--- src/rtl/pc_fetch_unit.sv ---
// rtl/pc_fetch_unit.sv - program counter and instruction fetch stage
//
// Purpose:
//   Holds the program counter, fetches the instruction at PC over a
//   request/response memory handshake and presents it to the single-cycle
//   datapath until the core commits it. On commit the next PC is chosen from
//   the branch-unit decision (PC+4, PC+imm or the JALR target). A misaligned
//   next PC parks the unit in an error state that only reset can leave.
//
// Parameters:
//   XLEN      datapath and address width
//   RESET_PC  PC loaded on reset; must be 4-byte aligned
//
// Ports:
//   clk          in   system clock, rising edge
//   reset        in   asynchronous active-high reset
//   PC_Src       in   1 = redirect to a target, 0 = PC+4
//   jalr         in   with PC_Src=1, take alu_result instead of PC+imm
//   imm          in   sign-extended branch/JAL offset
//   alu_result   in   JALR target from the ALU
//   commit       in   core finished executing instr this cycle
//   imem_req     out  fetch request valid
//   imem_addr    out  fetch address (always PC)
//   imem_ready   in   memory accepts the request this cycle
//   imem_rvalid  in   response data valid
//   imem_rdata   in   fetched instruction word
//   instr        out  registered instruction for decode
//   instr_valid  out  instr is valid and being executed
//   PC           out  address of the current instruction
//   PC_plus4     out  PC+4 for JAL/JALR link
//   misaligned   out  sticky fetch-target-misaligned error

module pc_fetch_unit #(
  parameter int unsigned     XLEN     = 32,
  parameter logic [XLEN-1:0] RESET_PC = '0
) (
  input  logic            clk,
  input  logic            reset,
  input  logic            PC_Src,
  input  logic            jalr,
  input  logic [XLEN-1:0] imm,
  input  logic [XLEN-1:0] alu_result,
  input  logic            commit,
  output logic            imem_req,
  output logic [XLEN-1:0] imem_addr,
  input  logic            imem_ready,
  input  logic            imem_rvalid,
  input  logic [XLEN-1:0] imem_rdata,
  output logic [XLEN-1:0] instr,
  output logic            instr_valid,
  output logic [XLEN-1:0] PC,
  output logic [XLEN-1:0] PC_plus4,
  output logic            misaligned
);

  typedef enum logic [2:0] {
    S_BOOT = 3'd0,
    S_REQ  = 3'd1,
    S_WAIT = 3'd2,
    S_HOLD = 3'd3,
    S_ERR  = 3'd4
  } state_t;

  state_t          state_q, state_d;
  logic [XLEN-1:0] pc_q, pc_d;
  logic [XLEN-1:0] instr_q, instr_d;
  logic            instr_valid_q, instr_valid_d;
  logic            imem_req_q, imem_req_d;
  logic            misaligned_q, misaligned_d;

  logic [XLEN-1:0] pc_plus4;
  logic [XLEN-1:0] branch_target;
  logic [XLEN-1:0] jalr_target;
  logic [XLEN-1:0] next_pc;
  logic            next_pc_misaligned;

  // Next-PC candidates. Additions wrap modulo 2^XLEN.
  // The JALR target drops bit 0 as the ISA requires; bit 1 can still be set,
  // which is what makes a JALR target misaligned for a 4-byte fetch.
  always_comb begin
    pc_plus4           = pc_q + XLEN'(4);
    branch_target      = pc_q + imm;
    jalr_target        = alu_result & ~XLEN'(1);
    next_pc            = pc_plus4;
    if (PC_Src) begin
      next_pc = jalr ? jalr_target : branch_target;
    end
    next_pc_misaligned = |next_pc[1:0];
  end

  // Next-state and registered-output logic. Every output is a flop, so each
  // branch below sets the value the output should carry in the state being
  // entered, not the state being left.
  always_comb begin
    state_d       = state_q;
    pc_d          = pc_q;
    instr_d       = instr_q;
    instr_valid_d = instr_valid_q;
    imem_req_d    = imem_req_q;
    misaligned_d  = misaligned_q;

    unique case (state_q)
      S_BOOT: begin
        state_d    = S_REQ;
        imem_req_d = 1'b1;
      end

      S_REQ: begin
        // A response while the request is not yet accepted cannot belong to
        // this fetch, so imem_rvalid only matters together with imem_ready.
        if (imem_ready) begin
          imem_req_d = 1'b0;
          if (imem_rvalid) begin
            instr_d       = imem_rdata;
            instr_valid_d = 1'b1;
            state_d       = S_HOLD;
          end else begin
            state_d = S_WAIT;
          end
        end
      end

      S_WAIT: begin
        if (imem_rvalid) begin
          instr_d       = imem_rdata;
          instr_valid_d = 1'b1;
          state_d       = S_HOLD;
        end
      end

      S_HOLD: begin
        // Branch-unit inputs are only looked at here, on the commit cycle.
        if (commit) begin
          instr_valid_d = 1'b0;
          if (next_pc_misaligned) begin
            // PC keeps the address of the offending instruction.
            misaligned_d = 1'b1;
            state_d      = S_ERR;
          end else begin
            pc_d       = next_pc;
            imem_req_d = 1'b1;
            state_d    = S_REQ;
          end
        end
      end

      S_ERR: begin
        imem_req_d    = 1'b0;
        instr_valid_d = 1'b0;
        misaligned_d  = 1'b1;
      end

      default: begin
        state_d       = S_BOOT;
        imem_req_d    = 1'b0;
        instr_valid_d = 1'b0;
      end
    endcase
  end

  always_ff @(posedge clk or posedge reset) begin
    if (reset) begin
      state_q       <= S_BOOT;
      pc_q          <= RESET_PC;
      instr_q       <= '0;
      instr_valid_q <= 1'b0;
      imem_req_q    <= 1'b0;
      misaligned_q  <= 1'b0;
    end else begin
      state_q       <= state_d;
      pc_q          <= pc_d;
      instr_q       <= instr_d;
      instr_valid_q <= instr_valid_d;
      imem_req_q    <= imem_req_d;
      misaligned_q  <= misaligned_d;
    end
  end

  assign imem_req    = imem_req_q;
  assign imem_addr   = pc_q;
  assign instr       = instr_q;
  assign instr_valid = instr_valid_q;
  assign PC          = pc_q;
  assign PC_plus4    = pc_plus4;
  assign misaligned  = misaligned_q;

  // A fetch is never issued to an address that is not word aligned.
  a_req_aligned : assert property (
    @(posedge clk) disable iff (reset) imem_req_q |-> (imem_addr[1:0] == 2'b00)
  );

endmodule

--- config.mk ---
export PLATFORM = asap7
export DESIGN_NAME = pc_fetch_unit
export DESIGN_NICKNAME = d
export VERILOG_FILES = /design/src/rtl/pc_fetch_unit.sv
export SDC_FILE = /design/constraint.sdc
export NUM_CORES = 1
export LEC_CHECK = 0
export ABC_CLOCK_PERIOD_IN_PS = 370
export BUFFER_PORTS_ARGS = -buffer_cell BUFx3_ASAP7_75t_R
export CAP_MARGIN = 20
export CELL_PAD_IN_SITES_DETAIL_PLACEMENT = 0
export CELL_PAD_IN_SITES_GLOBAL_PLACEMENT = 1
export CORE_ASPECT_RATIO = 0.7
export CORE_MARGIN = 0.5
export CORE_UTILIZATION = 25
export CORNER = BC
export CTS_CLUSTER_DIAMETER = 30
export DETAILED_ROUTE_END_ITERATION = 16
export MAX_ROUTING_LAYER = M5
export PLACE_DENSITY = 0.61
export SLEW_MARGIN = 5
export SYNTH_ARGS = -nofsm -noshare
export SYNTH_HDL_FRONTEND = slang
export SYNTH_SLANG_ARGS = --single-unit
--- constraint.sdc ---
# times in ps, capacitances in fF
create_clock -name clk -period 370 [get_ports clk]
set_input_delay 18.5 -clock clk [delete_from_list [all_inputs] [get_ports clk]]
set_output_delay 18.5 -clock clk [all_outputs]
set_load 1 [all_outputs]
==> results of run 1 <==
layout by cell type, fill, tap and decap left out, types with 3 or more instances in the layout:
master / synthesis / routed
XNOR2x2: 64 / 64
DFFASRHQNx1: 70 / 70
TIEHIx1: 1 / 70
OAI22x1: 3 / 3
AO31x2: 4 / 4
AND2x2: 73 / 73
AOI211x1: 3 / 3
OR4x1: 7 / 7
AO221x1: 7 / 7
OR2x2: 37 / 37
NAND3x1: 4 / 3
XOR2x2: 8 / 8
BUFx2: 67 / 73
OAI21x1: 19 / 19
OA211x2: 33 / 33
OA21x2: 72 / 72
AO22x1: 8 / 8
AO21x1: 75 / 75
MAJx2: 11 / 11
OA22x2: 3 / 3
NAND2x1: 58 / 58
INVx5: 0 / 3
OR3x1: 19 / 19
AOI21x1: 12 / 12
OA31x2: 3 / 3
AND3x1: 29 / 29
BUFx8: 0 / 9
AOI221x1: 4 / 4
NOR2x1: 13 / 13
AOI22x1: 5 / 5
INVx1: 99 / 98
AND4x1: 10 / 10
OA222x2: 5 / 5
OR5x1: 6 / 5
AO32x1: 8 / 8
BUFx3: 2 / 259
kinds of logic after synthesis:
logic type,after synthesis
flops,70
compound gates,266
fa+ha+maj,12
other cells,1
xor+xnor,72
simple gates,261
buf+inv,168
state kept, by name, summed over array words and instances, names as in the netlist:
name         cells
instr_valid      1
state_q          3
PC              32
imem_req         1
instr           32
misaligned       1
critical path, delay by kind of cell (launching register included):
family	cells	cell delay [ps]
xor+xnor	1	21
flops	1	43
buf+inv	1	12
simple gates	6	216
area by class of cell:
| cell class | count | area [µm²] |
|---|---|---|
| multi-input combinational | 611 | 67.3 |
| timing repair buffer | 332 | 28.0 |
| tie | 70 | 3.06 |
| tap | 124 | 3.62 |
| inverter | 99 | 4.34 |
| fill | 2038 | 270 |
| sequential | 70 | 26.5 |
| clock buffer | 11 | 2.04 |
| clock inverter | 5 | 0.467 |
power breakdown:
part           total (mW)  leakage, nW  internal [mW]  switching [mW]
clock network       0.285         2.19          0.155           0.130
logic               0.179         90.9         0.0943          0.0844
registers           0.205         8.19          0.205               0
total               0.669          101          0.455           0.214
worst max-delay path by stage:
| stage | to | slack [ps] | start |
|---|---|---|---|
| after floorplan | PC[31]$_DFFE_PP0P_ | 34 | PC[2]$_DFFE_PP0P_ |
| after global placement | PC[31]$_DFFE_PP0P_ | 35 | PC[6]$_DFFE_PP0P_ |
| after detailed placement | PC[31]$_DFFE_PP0P_ | 33 | PC[6]$_DFFE_PP0P_ |
| after CTS | PC_plus4[31] | 0.8 | PC[5]$_DFFE_PP0P_ |
| after global routing | PC_plus4[31] | 0.6 | PC[5]$_DFFE_PP0P_ |
| final | PC_plus4[31] | 11 | PC[5]$_DFFE_PP0P_ |
stage by stage:
stage	worst slack, ps	std cells	util (%)	instance area, µm²	hold slack, ps
4_1_cts	0.823	1313	33.2	135	0.0142
6_report	10.9	1322	33.4	135	4.55
3_5_place_dp	33.4	1221	31.2	126	34.1
3_3_place_gp	34.7	1221	31.2	126	34.0
2_1_floorplan	34.4	919	-	106	23.4
5_1_grt	0.564	1322	33.4	135	0.861
what timing repair did:
| item | 4_1_cts | 5_1_grt |
|---|---|---|
| hold buffers | 70 | 3 |
| resized for setup | 1 | 0 |
| endpoints found under the setup margin | 1 | 1 |
| pin swaps | 0 | 4 |
| hold endpoints to repair | 38 | 3 |
| setup buffers | 6 | 6 |
per-layer routing:
| layer | GRT usage (%) | up-vias | routed length [µm] |
|---|---|---|---|
| M7 | - | - | 0 |
| M6 | - | 0 | 0 |
| M5 | 2.60 | 0 | 159 |
| M4 | 2.51 | 173 | 233 |
| M3 | 14.2 | 507 | 1310 |
| M2 | 23.1 | 5171 | 1550 |
| M1 | - | 3504 | - |
==> run metrics, run 1 <==
status=finished, final reports clean; Die Area=455 µm²; RSZ-0062 raised after global routing=false; Overflow after GRT=0; simple logic cell fraction of the synthesized area=23.1%; via count=9355; CTS clk-pin slew, worst paths=13 ps; syn_area_per_cell=0.121 µm²; Post-Syn Instances=850; hold_sp=imem_ready; count of input and output buffers=232; Antenna diodes=0; Global Route Usage Sum=11.2%; final setup fails=0; most used cell, CP=OR5x1; total CTS buffers=9; Die Ht=18.0 µm; CP Data Required Time=352 ps; Tmin final=359 ps; leakage=101 nW; Pre-Repair DR Iteration Count=6; Final Skew=4.06 ps; Crit. End Element=primary output; Adder-Cell Fraction of Synth Area=1.60%; final hold vios=0; CP peak stage delay=47 ps; Final ANT Viol Nets=0; number of remaining DRC errors=0; hold path depth=3; clk sinks=70; Max Cap Viol=0; synth unique cells=41; drt total wl=3250 µm; post-synthesis sequential area ratio=25.7%; DR iter-0 viols=189; Syn. warnings=1; post-synthesis compound-gate area fraction=29.3%; Placer Congestion=0.618; reg-to-reg startpoint=PC[0]$_DFFE_PP0P_; row cnt=62; Clock H-tree levels=3; Die W=25.3 µm; Worst Reg-to-Reg Cells=10; synth cell count leaders=99 x INVx1, 75 x AO21x1, 73 x AND2x2; synthesized area=103 µm²; main combinational cell family by area after synthesis=compound AO/OA/AOI/OAI gates; first-pass GRT wire length=4790 µm; Root Driver=BUFx8; Worst-Skew Late Latency=45 ps; Final Max Slew Viols=0; CTS tree=built; Tcrit/Tclk final=97.1%; power per cell area=4940 mW/mm²; top-area cell type share of the netlist area=25.7%; Initial Utilization=25.5%; peak supply drop=2.67 mV; worst-path fanout max=6; mean routed wirelength per cell=2.46 µm; Startpoint Class=register; drt via density=7.08; clock tree buffer depth=2; worst slew pin tran=174 ps; Slew HR=45.6%; critical path's slowest cell=OR5x2; reg2reg end=PC[31]$_DFFE_PP0P_; total power draw=669 µW; total negative slack=0 ps; register-to-register setup slack=41 ps; Area Growth Syn to Fin=31.3%; ys async rst share=100%; final net count=1297; max frequency=2.78 GHz; Top FF cell, synth=DFFASRHQNx1; worst min path class=in -> reg; dpl hpwl=2530 µm; count leader, synth=INVx1; vias in the first global route=8488; Hold Path Sink=instr_valid$_DFFE_PP0P_; largest cells by area after synthesis=DFFASRHQNx1 26%, XNOR2x2 10%, OA21x2 7.1%; Seq cells post-synth=70; pin count of the biggest net entering global routing=47; Core Region=405 µm²; I/O Pins=234; post-synthesis xor/xnor area fraction=11.2%; CP Class=reg -> out; largest area contributor in the netlist=DFFASRHQNx1; crit-path cells=OR5x1, OR4x2, OR5x2, OR5x1, OR3x2, OR2x2, XNOR2x2, BUFx3; Critical Path AT=341 ps; layout cell share with drive strength beyond 1=55.8%
No activity file was read; power rests on OpenSTA's default activity.
==> inputs of run 2 (changes only) <==
- CTS_BUF_LIST: default -> BUFx4_ASAP7_75t_R BUFx8_ASAP7_75t_R
==> run 2 against run 1 <==
Cell area is 0.26% lower. Worst setup slack better by 0.099 ps. Combinational power hardly changed. Sequential cell count stayed put. Worst hold slack worse by 2.2 ps. First-iteration DRC count is 4.2% higher. Maximum frequency hardly changed.
==> run metrics, run 2 (synthesis gave the netlist of run 1 again) <==
status=finished, final reports clean; clock tree buffer depth=2 (unchanged); leakage=101 nW (-0.39%); Worst Reg-to-Reg Cells=10 (unchanged); Tmin final=359 ps (-0.0990 ps); Placer Congestion=0.618 (unchanged); final hold vios=0 (unchanged); mean routed wirelength per cell=2.46 µm (-0.12%); layout cell share with drive strength beyond 1=55.8% (unchanged); Final Max Slew Viols=0 (unchanged); Root Driver=BUFx8; peak supply drop=2.26 mV (-15%); max frequency=2.79 GHz (about the same); I/O Pins=234 (unchanged); share of power burned in registers=32.4% (+1.7 points); reg-to-reg startpoint=PC[0]$_DFFE_PP0P_; Pint=420 µW (-7.6%); final net count=1297 (unchanged); Antenna diodes=0 (unchanged); Die Area=455 µm² (unchanged); register-to-register setup slack=42 ps (about the same); vias in the first global route=8488 (unchanged); Area Growth Syn to Fin=30.9%; via count=9336 (-0.20%); Overflow after GRT=0 (unchanged); Slew HR=44.1% (-1.5 points); reg2reg end=PC[31]$_DFFE_PP0P_; Sw Ratio=33.7% (+1.7 points); Die W=25.3 µm (unchanged); Clock H-tree levels=3 (unchanged); worst-path fanout max=6 (unchanged); dpl hpwl=2530 µm (unchanged); clk sinks=70 (unchanged); worst slew pin tran=179 ps (+4.72 ps); pin count of the biggest net entering global routing=47 (unchanged); Gate power share=28.2% (+1.5 points); CTS tree=built; Final Skew=4.08 ps (+0.0216 ps); RSZ-0062 raised after global routing=false; Final ANT Viol Nets=0 (unchanged); Initial Utilization=25.5% (unchanged); drt total wl=3250 µm (-0.12%); Startpoint Class=register; count of input and output buffers=232 (unchanged); DR iter-0 viols=197 (+4.2%); final hold slack=2.33 ps (-2.21 ps); Die Ht=18.0 µm (unchanged); number of remaining DRC errors=0 (unchanged); most frequent cells in the layout=259 x BUFx3, 98 x INVx1, 75 x AO21x1, 73 x AND2x2, 73 x BUFx2; most common cell after layout, fill and taps aside=BUFx3; drt via density=7.06 (-0.20%); Critical Path AT=341 ps (about the same); Tcrit/Tclk final=97.0% (about the same); fin util=33.3% (-0.086 points); worst min path class=in -> async; Crit. End Element=primary output; row cnt=62 (unchanged); Max Cap Viol=0 (unchanged); CP Class=reg -> out; Core Region=405 µm² (unchanged); final setup fails=0 (unchanged); total power draw=634 µW (-5.2%); Worst-Skew Late Latency=45 ps (about the same); first-pass GRT wire length=4790 µm (unchanged); total CTS buffers=9 (unchanged); power per cell area=4700 mW/mm² (-5.0%); Clock power frac=39.4% (-3.2 points); CP Data Required Time=352 ps (about the same); Pre-Repair DR Iteration Count=6 (unchanged); Sw Pwr=214 µW (-0.30%); Global Route Usage Sum=11.2% (about the same); total negative slack=0 ps (unchanged); CTS clk-pin slew, worst paths=13 ps (about the same)
## run 2: cell count changes in the layout (fill, tap and decap cells not counted)
cell	delta
BUFx12	-2
INVx2	+2
## run 2: final cells by class
type                            count  area, µm²
Fill cell                        2041        270
Tie cell                           70       3.06
Multi-Input combinational cell    611       67.3
Tap cell                          124       3.62
Inverter                           99       4.34
Timing Repair Buffer              332       28.0
Sequential cell                    70       26.5
Clock inverter                      7      0.583
Clock buffer                        9       1.57
## run 2: timing repair
action                                  CTS  global route
resized for setup                         1             0
endpoints found under the setup margin    1             1
pin swaps                                 0             4
setup buffers                             6             6
hold buffers                             70             3
endpoints found under the hold margin    38             3
## run 2: worst max-delay path by stage
stage | startpoint | endpoint | slack (ps) | depth (start not counted)
6_report | PC[5]$_DFFE_PP0P_ | PC_plus4[31] | 11 | 8
5_1_grt | PC[5]$_DFFE_PP0P_ | PC_plus4[31] | 0.6 | 8
4_1_cts | PC[5]$_DFFE_PP0P_ | PC_plus4[31] | 0.7 | 8
3_5_place_dp | PC[6]$_DFFE_PP0P_ | PC[31]$_DFFE_PP0P_ | 33 | 9
3_3_place_gp | PC[6]$_DFFE_PP0P_ | PC[31]$_DFFE_PP0P_ | 35 | 9
2_1_floorplan | PC[2]$_DFFE_PP0P_ | PC[31]$_DFFE_PP0P_ | 34 | 10
## run 2: stage by stage
step | setup WS, ps | instance area (µm²) | std cells
3_3_place_gp | 34.7 | 126 | 1221
3_5_place_dp | 33.4 | 126 | 1221
4_1_cts | 0.709 | 134 | 1313
2_1_floorplan | 34.4 | 106 | 919
6_report | 11.0 | 135 | 1322
5_1_grt | 0.597 | 135 | 1322
## run 2: power groups by stage
stage | Combinational (mW) | Sequential [mW] | Clock, mW
after floorplan | 0.107 | 0.211 | 0
after global placement | 0.162 | 0.210 | 0
after detailed placement | 0.161 | 0.210 | 0
after CTS | 0.178 | 0.205 | 0.260
after global routing | 0.187 | 0.205 | 0.267
final | 0.179 | 0.205 | 0.250
## run 2: critical path, cell delays in order (launching register included)
cell and delay (ps):
DFFASRHQNx1 43, OR5x1 39, OR4x2 36, OR5x2 47, OR5x1 38, OR3x2 33, OR2x2 22, XNOR2x2 21
BUFx3 12
## run 2: layer usage
layer	wire length [µm]	GRT usage [%]	up-vias
M1	-	-	3504
M2	1550	23.1	5160
M3	1310	14.2	501
M4	227	2.51	171
M5	158	2.60	0
M6	0	-	0
M7	0	-	-
